**src/rtl/bus_bridge_master_pkg.sv**
```systemverilog
// Shared definitions for the bus bridge master: FSM state encodings,
// UART frame field offsets and timeout counter sizing.
package bus_bridge_master_pkg;

  // Transaction FSM states
  localparam logic [2:0] ST_IDLE  = 3'd0;
  localparam logic [2:0] ST_REQ   = 3'd1;
  localparam logic [2:0] ST_ADDR  = 3'd2;
  localparam logic [2:0] ST_WDATA = 3'd3;
  localparam logic [2:0] ST_RWAIT = 3'd4;
  localparam logic [2:0] ST_UTX   = 3'd5;
  localparam logic [2:0] ST_DONE  = 3'd6;

  // UART serialiser/deserialiser states
  localparam logic [1:0] U_IDLE  = 2'd0;
  localparam logic [1:0] U_START = 2'd1;
  localparam logic [1:0] U_DATA  = 2'd2;
  localparam logic [1:0] U_STOP  = 2'd3;

  // Received frame layout {addr, wdata, mode}
  localparam int MODE_BIT  = 0;
  localparam int WDATA_LSB = 1;

  // Watchdog for REQ and RWAIT
  localparam int                   TMO_WIDTH = 16;
  localparam logic [TMO_WIDTH-1:0] TMO_LIMIT = 16'hFFFF;

  // The address sits directly above the write data and the mode bit.
  function automatic int frame_addr_lsb(input int data_width);
    return data_width + WDATA_LSB;
  endfunction

endpackage

```
**src/rtl/bus_bridge_master_uart.sv**
```systemverilog
// 8N1-style UART with independent TX and RX widths. One start bit (0),
// data LSB first, one stop bit (1). rx_ready pulses for one cycle when a
// frame with a valid stop bit has been received.
module bus_bridge_master_uart
  import bus_bridge_master_pkg::*;
#(
  parameter int CLKS_PER_BIT = 5208,
  parameter int TX_WIDTH     = 8,
  parameter int RX_WIDTH     = 21
) (
  input  logic                clk,
  input  logic                rstn,
  input  logic                tx_en,
  input  logic [TX_WIDTH-1:0] tx_data,
  output logic                tx_busy,
  output logic                tx,
  input  logic                rx,
  output logic                rx_ready,
  output logic [RX_WIDTH-1:0] rx_data
);

  localparam int CW    = $clog2(CLKS_PER_BIT + 1);
  localparam int TXB_W = $clog2(TX_WIDTH + 1);
  localparam int RXB_W = $clog2(RX_WIDTH + 1);

  localparam logic [CW-1:0]    CLK_LAST = CW'(CLKS_PER_BIT - 1);
  localparam logic [CW-1:0]    CLK_HALF = CW'(CLKS_PER_BIT / 2 - 1);
  localparam logic [TXB_W-1:0] TX_LAST  = TXB_W'(TX_WIDTH - 1);
  localparam logic [RXB_W-1:0] RX_LAST  = RXB_W'(RX_WIDTH - 1);

  logic [1:0]          tx_state;
  logic [CW-1:0]       tx_clk;
  logic [TXB_W-1:0]    tx_bit;
  logic [TX_WIDTH-1:0] tx_sh;

  logic [1:0]          rx_state;
  logic [CW-1:0]       rx_clk;
  logic [RXB_W-1:0]    rx_bit;
  logic [RX_WIDTH-1:0] rx_sh;
  logic                rx_meta;
  logic                rx_sync;

  assign tx_busy = (tx_state != U_IDLE);

  // Transmit: start bit, TX_WIDTH data bits LSB first, stop bit
  always_ff @(posedge clk) begin
    if (!rstn) begin
      tx_state <= U_IDLE;
      tx       <= 1'b1;
      tx_clk   <= '0;
      tx_bit   <= '0;
      tx_sh    <= '0;
    end else begin
      case (tx_state)
        U_IDLE: begin
          tx <= 1'b1;
          if (tx_en) begin
            tx_sh    <= tx_data;
            tx       <= 1'b0;
            tx_clk   <= '0;
            tx_state <= U_START;
          end
        end
        U_START: begin
          if (tx_clk == CLK_LAST) begin
            tx_clk   <= '0;
            tx       <= tx_sh[0];
            tx_sh    <= tx_sh >> 1;
            tx_bit   <= '0;
            tx_state <= U_DATA;
          end else begin
            tx_clk <= tx_clk + 1'b1;
          end
        end
        U_DATA: begin
          if (tx_clk == CLK_LAST) begin
            tx_clk <= '0;
            if (tx_bit == TX_LAST) begin
              tx       <= 1'b1;
              tx_state <= U_STOP;
            end else begin
              tx     <= tx_sh[0];
              tx_sh  <= tx_sh >> 1;
              tx_bit <= tx_bit + 1'b1;
            end
          end else begin
            tx_clk <= tx_clk + 1'b1;
          end
        end
        default: begin
          if (tx_clk == CLK_LAST) begin
            tx_clk   <= '0;
            tx_state <= U_IDLE;
          end else begin
            tx_clk <= tx_clk + 1'b1;
          end
        end
      endcase
    end
  end

  // Two-flop synchroniser for the asynchronous RX line (idles high)
  always_ff @(posedge clk) begin
    if (!rstn) begin
      rx_meta <= 1'b1;
      rx_sync <= 1'b1;
    end else begin
      rx_meta <= rx;
      rx_sync <= rx_meta;
    end
  end

  // Receive: confirm start bit at mid-bit, then sample each bit mid-bit
  always_ff @(posedge clk) begin
    if (!rstn) begin
      rx_state <= U_IDLE;
      rx_clk   <= '0;
      rx_bit   <= '0;
      rx_sh    <= '0;
      rx_data  <= '0;
      rx_ready <= 1'b0;
    end else begin
      rx_ready <= 1'b0;
      case (rx_state)
        U_IDLE: begin
          if (!rx_sync) begin
            rx_clk   <= '0;
            rx_state <= U_START;
          end
        end
        U_START: begin
          if (rx_clk == CLK_HALF) begin
            rx_clk   <= '0;
            rx_bit   <= '0;
            rx_state <= rx_sync ? U_IDLE : U_DATA;
          end else begin
            rx_clk <= rx_clk + 1'b1;
          end
        end
        U_DATA: begin
          if (rx_clk == CLK_LAST) begin
            rx_clk <= '0;
            rx_sh  <= {rx_sync, rx_sh[RX_WIDTH-1:1]};
            if (rx_bit == RX_LAST) begin
              rx_state <= U_STOP;
            end else begin
              rx_bit <= rx_bit + 1'b1;
            end
          end else begin
            rx_clk <= rx_clk + 1'b1;
          end
        end
        default: begin
          if (rx_clk == CLK_LAST) begin
            rx_clk   <= '0;
            rx_state <= U_IDLE;
            if (rx_sync) begin
              rx_data  <= rx_sh;
              rx_ready <= 1'b1;
            end
          end else begin
            rx_clk <= rx_clk + 1'b1;
          end
        end
      endcase
    end
  end

endmodule

```
**src/rtl/bus_bridge_master.sv**
```systemverilog
// Bus bridge master: takes {addr, wdata, mode} frames from UART RX and
// replays them as bit-serial initiator transactions on the local bus.
// Read data is captured serially and returned as one UART TX frame.
// Optional macro BUS_BRIDGE_MASTER_TIMEOUT_EN adds a watchdog on REQ and
// RWAIT (abort the request, or answer a stalled read with all ones).
//
// Handshake: mvalid qualifies mwdata on every cycle it is high, with no
// backpressure once granted; svalid qualifies mrdata and each cycle with
// svalid high delivers exactly one read bit, gaps simply stall capture.
module bus_bridge_master
  import bus_bridge_master_pkg::*;
#(
  parameter int DATA_WIDTH            = 8,
  parameter int ADDR_WIDTH            = 12,
  parameter int UART_CLOCKS_PER_PULSE = 5208
) (
  input  logic clk,
  input  logic rst,
  output logic mbreq,
  input  logic mbgrant,
  output logic mwdata,
  output logic mmode,
  output logic mvalid,
  input  logic mrdata,
  input  logic svalid,
  input  logic sready,
  output logic u_tx,
  input  logic u_rx,
  output logic busy,
  output logic frame_drop
);

  localparam int FRAME_W  = ADDR_WIDTH + DATA_WIDTH + 1;
  localparam int ADDR_LSB = frame_addr_lsb(DATA_WIDTH);
  localparam int MAX_W    = (ADDR_WIDTH > DATA_WIDTH) ? ADDR_WIDTH : DATA_WIDTH;
  localparam int CNT_W    = $clog2(MAX_W + 1);

  localparam logic [CNT_W-1:0] ADDR_LAST = CNT_W'(ADDR_WIDTH - 1);
  localparam logic [CNT_W-1:0] DATA_LAST = CNT_W'(DATA_WIDTH - 1);

  logic [2:0]            state;
  logic [ADDR_WIDTH-1:0] addr_q;
  logic [DATA_WIDTH-1:0] wdata_q;
  logic                  mode_q;
  logic [DATA_WIDTH-1:0] rdata_q;
  logic [CNT_W-1:0]      bit_cnt;

  logic                  rx_ready;
  logic [FRAME_W-1:0]    rx_frame;
  logic                  tx_busy;
  logic                  tx_en;

  // Outputs decode directly from state so they are clean in reset and DONE
  always_comb begin
    busy   = (state == ST_REQ)   || (state == ST_ADDR) || (state == ST_WDATA) ||
             (state == ST_RWAIT) || (state == ST_UTX);
    mbreq  = busy;
    mmode  = busy && mode_q;
    mvalid = (state == ST_ADDR) || (state == ST_WDATA);
    mwdata = 1'b0;
    if (state == ST_ADDR) begin
      mwdata = addr_q[0];
    end else if (state == ST_WDATA) begin
      mwdata = wdata_q[0];
    end
    tx_en      = (state == ST_UTX) && !tx_busy;
    frame_drop = rx_ready && (state != ST_IDLE);
  end

`ifdef BUS_BRIDGE_MASTER_TIMEOUT_EN
  logic [TMO_WIDTH-1:0] tmo_cnt;
  logic                 tmo_hit;
  logic                 tmo_run;

  assign tmo_hit = (tmo_cnt == TMO_LIMIT);
  assign tmo_run = ((state == ST_REQ) && !(mbgrant && sready)) ||
                   ((state == ST_RWAIT) && mbgrant && !svalid);

  // Watchdog counts idle waiting cycles, cleared by progress or state change
  always_ff @(posedge clk) begin
    if (rst) begin
      tmo_cnt <= '0;
    end else if (tmo_run && !tmo_hit) begin
      tmo_cnt <= tmo_cnt + 1'b1;
    end else begin
      tmo_cnt <= '0;
    end
  end
`endif

  // Transaction FSM with address/write shifters and read capture
  always_ff @(posedge clk) begin
    if (rst) begin
      state   <= ST_IDLE;
      addr_q  <= '0;
      wdata_q <= '0;
      mode_q  <= 1'b0;
      rdata_q <= '0;
      bit_cnt <= '0;
    end else begin
      case (state)
        ST_IDLE: begin
          if (rx_ready) begin
            addr_q  <= rx_frame[ADDR_LSB +: ADDR_WIDTH];
            wdata_q <= rx_frame[WDATA_LSB +: DATA_WIDTH];
            mode_q  <= rx_frame[MODE_BIT];
            rdata_q <= '0;
            bit_cnt <= '0;
            state   <= ST_REQ;
          end
        end
        ST_REQ: begin
          if (mbgrant && sready) begin
            bit_cnt <= '0;
            state   <= ST_ADDR;
          end
`ifdef BUS_BRIDGE_MASTER_TIMEOUT_EN
          else if (tmo_hit) begin
            state <= ST_DONE;
          end
`endif
        end
        ST_ADDR: begin
          if (!mbgrant) begin
            state <= ST_DONE;
          end else begin
            addr_q <= addr_q >> 1;
            if (bit_cnt == ADDR_LAST) begin
              bit_cnt <= '0;
              state   <= mode_q ? ST_WDATA : ST_RWAIT;
            end else begin
              bit_cnt <= bit_cnt + 1'b1;
            end
          end
        end
        ST_WDATA: begin
          if (!mbgrant) begin
            state <= ST_DONE;
          end else begin
            wdata_q <= wdata_q >> 1;
            if (bit_cnt == DATA_LAST) begin
              state <= ST_DONE;
            end else begin
              bit_cnt <= bit_cnt + 1'b1;
            end
          end
        end
        ST_RWAIT: begin
          if (!mbgrant) begin
            state <= ST_DONE;
          end else if (svalid) begin
            rdata_q <= {mrdata, rdata_q[DATA_WIDTH-1:1]};
            if (bit_cnt == DATA_LAST) begin
              state <= ST_UTX;
            end else begin
              bit_cnt <= bit_cnt + 1'b1;
            end
          end
`ifdef BUS_BRIDGE_MASTER_TIMEOUT_EN
          else if (tmo_hit) begin
            rdata_q <= '1;
            state   <= ST_UTX;
          end
`endif
        end
        ST_UTX: begin
          if (!tx_busy) begin
            state <= ST_DONE;
          end
        end
        default: begin
          state <= ST_IDLE;
        end
      endcase
    end
  end

  bus_bridge_master_uart #(
    .CLKS_PER_BIT (UART_CLOCKS_PER_PULSE),
    .TX_WIDTH     (DATA_WIDTH),
    .RX_WIDTH     (FRAME_W)
  ) u_uart (
    .clk      (clk),
    .rstn     (~rst),
    .tx_en    (tx_en),
    .tx_data  (rdata_q),
    .tx_busy  (tx_busy),
    .tx       (u_tx),
    .rx       (u_rx),
    .rx_ready (rx_ready),
    .rx_data  (rx_frame)
  );

endmodule

```
**config.mk**
```make
export PLATFORM = ihp-sg13g2
export DESIGN_NAME = bus_bridge_master
export DESIGN_NICKNAME = d
export VERILOG_FILES = /design/src/rtl/bus_bridge_master_pkg.sv /design/src/rtl/bus_bridge_master_uart.sv /design/src/rtl/bus_bridge_master.sv
export SDC_FILE = /design/constraint.sdc
export NUM_CORES = 1
export LEC_CHECK = 0
export BUFFER_PORTS_ARGS = -buffer_cell sg13g2_buf_2
export CAP_MARGIN = 20
export CORE_ASPECT_RATIO = 1.4
export CORE_MARGIN = 25
export CORE_UTILIZATION = 61
export CTS_BUF_LIST = sg13g2_buf_16
export DETAILED_ROUTE_END_ITERATION = 6
export GPL_TIMING_DRIVEN = 0
export PLACE_DENSITY = 0.81
export RECOVER_POWER = 50
export SYNTH_ARGS = -nofsm -noshare
export SYNTH_HDL_FRONTEND = slang
export SYNTH_SLANG_ARGS = --single-unit
```
**constraint.sdc**
```tcl
create_clock -name clk -period 1.85 [get_ports clk]
set_input_delay 0.185 -clock clk [delete_from_list [all_inputs] [get_ports clk]]
set_output_delay 0.185 -clock clk [all_outputs]
set_load 0.01 [all_outputs]
```
==> flow_summary.toml, run 1 <==
[finish]
drive_gt1_share_pct = 8.85
finalNetCount = 1036
fill_cells = 739
seq_area_um2 = 6320
syn_to_final_growth_pct = 28.0
design_area_um2 = 16100
diodes = 0
multi_input_area_um2 = 5550

[drt]
drc_errors = 0
ant_nets = 0
drt-pass1-iter-count = 4
drt_iter0_markers = 482
avgViaCountPerCell = 6.20
wl_per_cell_um = 24.3
wl_um = 25000
vias = 6374

[outcome]
violations = "max-fanout violations"
status = "finished, violations left"

[critical_path]
crit_buf_inv = 5
cpPeakStageDelay_ns = 0.22
r2r-end = "u_uart.rx_data[1]"
worstPathCellList = "nor2b_1 -> and4_1 -> buf_4 -> buf_1 -> and4_1 -> buf_2 -> buf_1 -> buf_1 -> nand2_1 -> a21oi_1"
crit_family = "simple AND/OR/NAND/NOR gates"
slowest_stage = "dfrbpq_1"
start_kind = "flip-flop"
cp_common_cell = "buf_1"
ff2ff_setup_slack_ns = 0.14
r2r_cells = 10
path_class = "reg -> reg"
critPathArrivalTime_ns = 1.86
path_depth = 10
cp_data_required_time_ns = 2.00
worstSetupEndpointType = "flip-flop"
timing.rr.start = "u_uart.rx_clk[10]"
critical_path.max_fanout = 8

[floorplan]
die_y_um = 220
die-area_um2 = 37700
initial_core_util_pct = 62.7
die_w_um = 171
pin_count = 14
design.core.area_um2 = 20100
rows = 44
tapCellCount = 0

[cts]
cts_sinks = 129
clkSlewWorstSetupHoldPaths_ns = 0.02
htree_levels = 5
clockBufferDepth = 3
tritoncts = "built"
cts_buffers = 49
cts-root-buf = "buf_16"
insertion_delay_ns = 0.28

[sta]
drv_fanout = 1
rsz0062_at_grt = "false"
hold_slack_ns = 0.0854
tns_ns = 0
min_period_ns = 1.71
drv_slew = 0
setup_viol = 0
fmax_mhz = 584
final_hold_viol_count = 0
fin_crit_sh_pct = 92.6
finalClockSkew_ns = 0.00645
max_slew.worst_pin.slew_ns = 0.361
slew_headroom_pct = 85.6
worst_slack_ns = 0.138

[grt]
grtUsageTotal_pct = 9.19
antenna_found_initial = 0
grt_pass1_wl_um = 40500
grt.overflow.total = 0
grt_pass1_vias = 6187
grt_start_max_net_pins = 17

[min_path]
hold_path_depth = 2
hp-class = "in -> reg"
hold_path_end = "u_uart.rx_meta"
worstHoldStart = "u_rx"

[yosys]
synth_top_flop_cell = "dfrbpq_1"
yosysUniqueCellTypes = 36
avgSynthCellArea_um2 = 15.9
ys_ff_latch = 129
synth.cell_area_um2 = 12600
synthCells = 795
ys_seq_area_share_pct = 50.1
ys_warn_count = 1

[place]
numPortBuffers = 12
gp_congestion = 0.493
place_area_um2 = 14000
dp_slack_ns = 0.0568
dp_hpwl_um = 17600

[power]
power-per-cell-area_nw_per_um2 = 556
p_leak_nw = 380
max-vdd-ir-drop_mv = 8.10
p_total_mw = 8.98

[job]
maxCapViolCount = 0
==> worst reg2reg max path: stages, from the launching register on <==
cell and delay, ns:
dfrbpq_1 0.22, nor2b_1 0.14, and4_1 0.18, buf_4 0.09
buf_1 0.15, and4_1 0.19, buf_2 0.09, buf_1 0.11
buf_1 0.19, nand2_1 0.12, a21oi_1 0.10
==> layout by cell type (no fill, tap or decap), drive strengths merged <==
| cell | count |
|---|---|
| a21o | 15 |
| a21oi | 95 |
| a221oi | 6 |
| a22oi | 9 |
| and2 | 11 |
| and3 | 4 |
| and4 | 3 |
| buf | 166 |
| dfrbpq | 129 |
| inv | 21 |
| mux2 | 30 |
| nand2 | 127 |
| nand2b | 20 |
| nand3 | 32 |
| nand3b | 11 |
| nand4 | 14 |
| nor2 | 82 |
| nor2b | 20 |
| nor3 | 33 |
| nor4 | 12 |
| o21ai | 32 |
| or2 | 11 |
| or3 | 1 |
| or4 | 2 |
| tiehi | 129 |
| xnor2 | 4 |
| xor2 | 9 |
==> metrics by stage <==
stage	util, %	cells
final	80.2	1028
after global routing	80.2	1028
after CTS	80.4	1028
after detailed placement	69.4	978
after global placement	67.8	935
after floorplan	-	923
==> layer usage <==
layer / vias to the layer above / GRT usage (%) / wire, µm
Metal1: 3156 / - / -
Metal4: 4 / 0.841 / 2030
Metal5: - / 0 / 19
Metal3: 296 / 10.9 / 8530
Metal2: 2918 / 26.7 / 14400
==> flip-flops by register name, indices dropped and copies added, names as in the netlist <==
register	count
u_uart.rx_ready	1
wdata_q	8
u_uart.tx_sh	8
u_uart.tx	1
u_uart.rx_bit	5
addr_q	12
u_uart.tx_bit	4
u_uart.rx_sync	1
u_uart.tx_state	2
rdata_q	8
u_uart.tx_clk	13
u_uart.rx_state	2
u_uart.rx_sh	21
bit_cnt	4
u_uart.rx_clk	13
mode_q	1
u_uart.rx_data	21
state	3
u_uart.rx_meta	1
==> cell families (layout without fill, tap and decap cells) <==
group / count (synthesis) / count (layout) / share of synthesized area (%)
AOI/OAI and AO/OA: 157 / 157 / 12.2
xor gates and xnor gates: 13 / 13 / 1.50
buffers and inverters: 82 / 187 / 5.77
DFF: 129 / 129 / 50.1
muxes: 30 / 30 / 4.32
other: 1 / 129 / 0.0576
and+or+nand+nor: 383 / 383 / 26.1
==> layout make-up <==
class	instances	share of cell area, %
Timing Repair Buffer	55	2.57
Clock inverter	1	0.0337
Tie cell	129	5.80
Multi-Input combinational cell	583	34.4
Sequential cell	129	39.2
Clock buffer	49	13.8
Inverter	20	0.675
Buffer	62	3.60
==> where the power goes <==
group / total [mW] / switching (mW) / internal (mW)
sequential: 3.79 / 0.00376 / 3.79
combinational: 0.126 / 0.0981 / 0.0275
clock: 5.06 / 1.23 / 3.83
==> how the worst max path moves through the flow <==
| stage | start | end | slack (ns) |
|---|---|---|---|
| after CTS | state[2] | addr_q[6] | 0.04 |
| after floorplan | u_uart.rx_clk[10] | u_uart.rx_data[10] | 0.69 |
| final | u_uart.rx_clk[10] | u_uart.rx_data[1] | 0.14 |
| after global placement | rst | rdata_q[1] | 0.49 |
| after detailed placement | rst | rdata_q[2] | 0.06 |
| after global routing | state[2] | addr_q[3] | 0.02 |
==> what timing repair did <==
action / 4_1_cts / 5_1_grt
setup endpoints to repair: 0 / 8
setup buffers: 0 / 0
endpoints found under the hold margin: 0 / 0
hold buffers: 0 / 0
resized for setup: 0 / 1
==> synthesized netlist by cell type, drive strengths merged, types with 4 or more instances <==
library cell / count / area [µm²]
a22oi: 9 / 97.6
nand3: 32 / 290
mux2: 30 / 544
nor2: 82 / 602
nand4: 14 / 152
nor4: 12 / 174
nor2b: 20 / 185
buf: 62 / 619
a21oi: 95 / 867
and2: 11 / 99.8
o21ai: 32 / 290
a21o: 15 / 191
and3: 4 / 50.8
nor3: 33 / 299
nand2: 127 / 925
xor2: 9 / 131
nand3b: 11 / 140
a221oi: 6 / 87.1
or2: 11 / 99.8
xnor2: 4 / 58.1
nand2b: 20 / 181
inv: 20 / 109
dfrbpq: 129 / 6320
No activity file was read; power rests on OpenSTA's default activity.
==> inputs of run 2 (changes only) <==
--- a/config.mk
+++ b/config.mk
@@ -19,2 +19,3 @@
 export SYNTH_HDL_FRONTEND = slang
+export SYNTH_HIERARCHICAL = 1
 export SYNTH_SLANG_ARGS = --single-unit
==> constraint.sdc (replaced) <==
create_clock -name clk -period 1.85 [get_ports clk]
set_input_delay 0.37 -clock clk [delete_from_list [all_inputs] [get_ports clk]]
set_output_delay 0.37 -clock clk [all_outputs]
set_load 0.01 [all_outputs]
==> run 2 against run 1 <==
Against the previous run:
- fmax down 1.7%
- flip-flop and latch count unchanged
- the run still ends with max-fanout violations unresolved
- register-to-register slack worse by 0.03 ns
==> flow_summary.toml, run 2 <==
[outcome]
status = "finished, violations left"
violations = "max-fanout violations"

[critical_path]
ff2ff_setup_slack_ns = 0.11
worstSetupEndpointType = "flip-flop"
cp_common_cell = "buf_1"
r2r_cells = 11
critical_path.max_fanout = 8
cp_data_required_time_ns = 2.01
r2r-end = "u_uart/rx_sh[16]"
critPathArrivalTime_ns = 1.90
slowest_stage = "buf_1"
worstPathCellList = "buf_16 -> buf_1 -> nor2_1 -> and4_1 -> buf_2 -> nand3_1 -> buf_2 -> buf_1 -> buf_1 -> mux2_1 -> and2_1"
timing.rr.start = "u_uart/rx_clk[3]"
cpPeakStageDelay_ns = 0.20
path_class = "reg -> reg"
start_kind = "flip-flop"

[sta]
final_hold_viol_count = 0
tns_ns = 0
fmax_mhz = 574
max_slew.worst_pin.slew_ns = 0.588
setup_viol = 0
fin_crit_sh_pct = 94.1
min_period_ns = 1.74
finalClockSkew_ns = 0.00887
slew_headroom_pct = 76.5
drv_slew = 0
rsz0062_at_grt = "false"
drv_fanout = 1

[finish]
seq_area_um2 = 6320
fin_cells = 977
multi_input_area_um2 = 5760
finalNetCount = 985
top_regs = "u_uart/rx_data (21), u_uart/rx_sh (21)"
drive_gt1_share_pct = 8.80
most-common-layout-cells = "dfrbpq_1, tiehi, buf_1"
fill_cells = 768
diodes = 0
syn_to_final_growth_pct = 26.5

[floorplan]
die-area_um2 = 38500
pin_count = 14
die_w_um = 173
design.core.area_um2 = 20800
tapCellCount = 0
die_y_um = 222
rows = 45
initial_core_util_pct = 62.2

[place]
numPortBuffers = 13
dp_hpwl_um = 17100
dp_cells = 927
gp_congestion = 0.468

[drt]
vias = 6134
wl_metal3_um = 8660
wl_metal2_um = 14400
drc_errors = 0
ant_nets = 0
dr_wl_metal4_um = 1440
drt_iter0_markers = 464
wl_um = 24500
drt-pass1-iter-count = 5
wl_per_cell_um = 25.1
top_layer_used = "Metal4"
avgViaCountPerCell = 6.28

[yosys]
synth.cell_area_um2 = 13000
ys_ff_latch = 129
ys_warn_count = 4
yosysUniqueCellTypes = 37
yosys-top-cells-area = "dfrbpq_1, mux2_1, and2_1, nor2_1, a21oi_1"
synth_top_flop_cell = "dfrbpq_1"
yosys.area.top_type = "dfrbpq_1"
synthCells = 752
yosys.area.top_type_share_pct = 48.8
ys_seq_area_share_pct = 48.8
synthTopCellsByCount = "dfrbpq_1, mux2_1, and2_1, nor2_1, a21oi_1"
avgSynthCellArea_um2 = 17.2
yosysMostFrequentCell = "dfrbpq_1"

[grt]
grt_pass1_wl_um = 39400
grtUsageTotal_pct = 8.73
grt_start_max_net_pins = 17
grt_pass1_vias = 5953
grt.overflow.total = 0
antenna_found_initial = 0

[cts]
cts_sinks = 129
clkSlewWorstSetupHoldPaths_ns = 0.02
tritoncts = "built"
htree_levels = 5
insertion_delay_ns = 0.29
cts-root-buf = "buf_16"
clockBufferDepth = 3
cts_buffers = 49
cts_hold_buffers = 0

[power]
max-vdd-ir-drop_mv = 6.99
p_total_mw = 8.98
power-per-cell-area_nw_per_um2 = 548
p_leak_nw = 417

[min_path]
hp-class = "in -> reg"
hold_path_depth = 2
hold_path_end = "u_uart/rx_meta"
worstHoldStart = "u_rx"

[job]
maxCapViolCount = 0
[run 2: critical path: cells and delay by family (launching register included)]
kind | cells | cell delay [ns]
buf+inv | 6 | 0.79
flops | 1 | 0.19
mux | 1 | 0.18
simple gates | 4 | 0.45
[run 2: how the worst max path moves through the flow]
stage / from / endpoint / slack (ns) / cells past startpoint
2_1_floorplan: u_uart/rx_clk[3] / u_uart/rx_data[12] / 0.62 / 9
3_3_place_gp: rst / u_uart/tx_clk[3] / 0.19 / 7
3_5_place_dp: u_uart/tx_state[1] / u_uart/tx_sh[7] / 0.11 / 11
4_1_cts: u_uart/rx_clk[3] / u_uart/rx_data[2] / 0.08 / 11
5_1_grt: u_uart/tx_state[0] / u_uart/tx_sh[1] / 0.02 / 11
6_report: u_uart/rx_clk[3] / u_uart/rx_sh[16] / 0.11 / 11
[run 2: where the power goes]
part           internal [mW]  total [mW]  switching [mW]
logic                 0.0257       0.120          0.0943
clock network           3.83        5.08            1.25
registers               3.78        3.78         0.00145
total                   7.64        8.98            1.35
[run 2: what timing repair did]
action,CTS,global route
endpoints found under the setup margin,0,18
setup buffers,0,0
gates resized for setup,0,2
[run 2: logic make-up after synthesis]
logic type                share of synthesized area (%)
and+or+nand+nor                                    23.5
muxes                                              10.9
DFF                                                48.8
AOI/OAI and AO/OA                                  9.39
other                                             0.112
buffers and inverters                              6.62
xor gates and xnor gates                          0.672
[run 2: stage by stage]
| step | util, % | hold WS, ns | setup slack (ns) | area, µm² |
|---|---|---|---|---|
| 6_report | 78.7 | 0.248 | 0.109 | 16400 |
| 5_1_grt | 78.7 | 0.224 | 0.0214 | 16400 |
| 4_1_cts | 79.2 | 0.226 | 0.0754 | 16500 |
| 3_5_place_dp | 68.5 | 0.266 | 0.115 | 14300 |
| 3_3_place_gp | 67.2 | 0.261 | 0.186 | 14000 |
| 2_1_floorplan | - | 0.249 | 0.622 | 13900 |
[run 2: routing by layer]
metal   GRT usage, %  up-vias
Metal5             0        -
Metal3          10.8      257
Metal2          25.8     2845
Metal4         0.317        0
Metal1             -     3032
[run 2: area by class of cell]
class | count | share of cell area, %
Clock buffer | 49 | 13.6
Tie cell | 129 | 5.71
Buffer | 60 | 3.93
Sequential cell | 129 | 38.6
Multi-Input combinational cell | 535 | 35.1
Clock inverter | 1 | 0.0332
Timing Repair Buffer | 48 | 2.24
Inverter | 26 | 0.863
==> inputs of run 3 (changes only) <==
BUFFER_PORTS_ARGS = -buffer_cell sg13g2_buf_4   (was -buffer_cell sg13g2_buf_2)
==> run 3 against run 2 <==
Against the previous run:
- the flow still finishes with violations (max-fanout violations)
- register-to-register slack barely moved
- via count decreased by 3.7%
- critical path depth fell by 2
- clock skew increased by 0.0039 ns
==> flow_summary.toml, run 3 (synthesis results as in run 2) <==
[floorplan]
design.core.area_um2 = 20800
die-area_um2 = 38500
pin_count = 14
initial_core_util_pct = 62.2
rows = 45
die_w_um = 173
tapCellCount = 0
die_y_um = 222

[sta]
final_hold_viol_count = 0
slew_headroom_pct = 86.6
fmax_mhz = 571
setup_viol = 0
hold_slack_ns = 0.251
drv_fanout = 1
rsz0062_at_grt = "false"
fin_crit_sh_pct = 94.6
min_period_ns = 1.75
drv_slew = 0
worst_slack_ns = 0.0991
finalClockSkew_ns = 0.0128
max_slew.worst_pin.slew_ns = 0.335

[cts]
cts_setup_buffers = 0
cts_buffers = 49
htree_levels = 5
cts-root-buf = "buf_16"
clkSlewWorstSetupHoldPaths_ns = 0.02
cts_sinks = 129
clockBufferDepth = 3
tritoncts = "built"
insertion_delay_ns = 0.29

[place]
dp_hpwl_um = 16400
dp_slack_ns = -0.0639
numPortBuffers = 13
place_area_um2 = 14300
gp_congestion = 0.472

[grt]
grt_pass1_wl_um = 38100
grt.overflow.total = 0
grt_pass1_vias = 5851
grtUsageTotal_pct = 8.33
grt_start_max_net_pins = 17
antenna_found_initial = 0

[outcome]
status = "finished, violations left"
violations = "max-fanout violations"

[job]
maxCapViolCount = 0

[min_path]
hold_path_depth = 2
hold_path_end = "u_uart/rx_meta"
hp-class = "in -> reg"
worstHoldStart = "u_rx"

[finish]
syn_to_final_growth_pct = 27.3
design_area_um2 = 16500
finalNetCount = 985
top_regs = "u_uart/rx_data (21), u_uart/rx_sh (21)"
drive_gt1_share_pct = 9.01
most-common-layout-cells = "dfrbpq_1, tiehi, buf_1, mux2_1"
diodes = 0
fill_cells = 784

[power]
max-vdd-ir-drop_mv = 8.57
internal_power_mw = 7.64
p_sw_mw = 1.34
pwr-share-seq_pct = 42.1
swShare_pct = 14.9
power-per-cell-area_nw_per_um2 = 544
combPwrFrac_pct = 1.3
p_leak_nw = 408
p_total_mw = 8.98
clockPowerShare_pct = 56.5

[critical_path]
crit_buf_inv = 4
critPathArrivalTime_ns = 1.90
critical_path.max_fanout = 8
ff2ff_setup_slack_ns = 0.1
cpPeakStageDelay_ns = 0.22
path_class = "reg -> reg"
start_kind = "flip-flop"
r2r_cells = 9
timing.rr.start = "state[1]"
worstSetupEndpointType = "flip-flop"
crit_family = "buffers and inverters"
cp_data_required_time_ns = 2.00
slowest_stage = "dfrbpq_1"
r2r-end = "addr_q[3]"
worstPathCellList = "buf_1 -> buf_1 -> nand2b_1 -> nor2_2 -> buf_8 -> buf_1 -> mux2_1 -> nor2_1 -> nor3_1"
cp_common_cell = "buf_1"

[drt]
wl_um = 23400
drt_iter0_markers = 340
wl_metal3_um = 8370
vias = 5910
avgViaCountPerCell = 6.05
wl_metal2_um = 13600
drt-pass1-iter-count = 4
drc_errors = 0
top_layer_used = "Metal5"
wl_per_cell_um = 23.9
ant_nets = 0
dr_wl_metal4_um = 1380
-- run 3: metal layers --
layer,global-route usage (%),vias to the layer above
Metal1,-,3027
Metal2,24.3,2659
Metal3,10.5,222
Metal4,0.399,2
Metal5,0,-
-- run 3: worst reg2reg max path, stage delays in order, from the launching register on --
cell      delay (ns)
dfrbpq_1        0.22
buf_1           0.12
buf_1           0.17
nand2b_1        0.20
nor2_2          0.20
buf_8           0.13
buf_1           0.21
mux2_1          0.23
nor2_1          0.08
nor3_1          0.06
-- run 3: power groups by stage --
stage | combinational [mW] | clock [mW] | sequential (mW)
2_1_floorplan | 0.0725 | 0 | 3.81
3_3_place_gp | 0.101 | 0 | 3.81
3_5_place_dp | 0.114 | 0 | 3.81
4_1_cts | 0.115 | 5.10 | 3.78
5_1_grt | 0.137 | 5.23 | 3.78
6_report | 0.121 | 5.08 | 3.78
-- run 3: worst max-delay path by stage --
| stage | from | to | slack (ns) | cells past startpoint |
|---|---|---|---|---|
| floorplan | u_uart/rx_clk[3] | u_uart/rx_data[12] | 0.62 | 9 |
| global placement | rst | u_uart/tx_clk[3] | 0.19 | 7 |
| detailed placement | rst | u_uart/rx_sh[20] | -0.06 | 9 |
| CTS | u_uart/tx_state[1] | u_uart/tx_sh[2] | 0.06 | 11 |
| global route | rst | u_uart/rx_data[1] | 0.03 | 9 |
| finish | state[1] | addr_q[3] | 0.1 | 9 |
-- run 3: area by class of cell --
class,instances,area [µm²],area share (%)
inverter,26,143,0.869
sequential,129,6320,38.3
multi-input combinational,535,5770,34.9
clock inverter,1,5.44,0.0330
buffer,60,680,4.12
tie,129,936,5.67
clock buffer,49,2220,13.5
timing repair buffer,48,430,2.61
-- run 3: per-stage QoR --
| stage | setup TNS, ns | std cells | utilization (%) |
|---|---|---|---|
| finish | 0 | 977 | 79.3 |
| detailed placement | -0.487 | 927 | 68.8 |
| global placement | 0 | 892 | 67.6 |
| floorplan | 0 | 879 | - |
| CTS | 0 | 977 | 79.5 |
| global route | 0 | 977 | 79.3 |
-- run 3: timing repair --
| action | 4_1_cts | 5_1_grt |
|---|---|---|
| setup endpoints to repair | 0 | 19 |
| hold buffers | 0 | 0 |
| resized for setup | 0 | 3 |
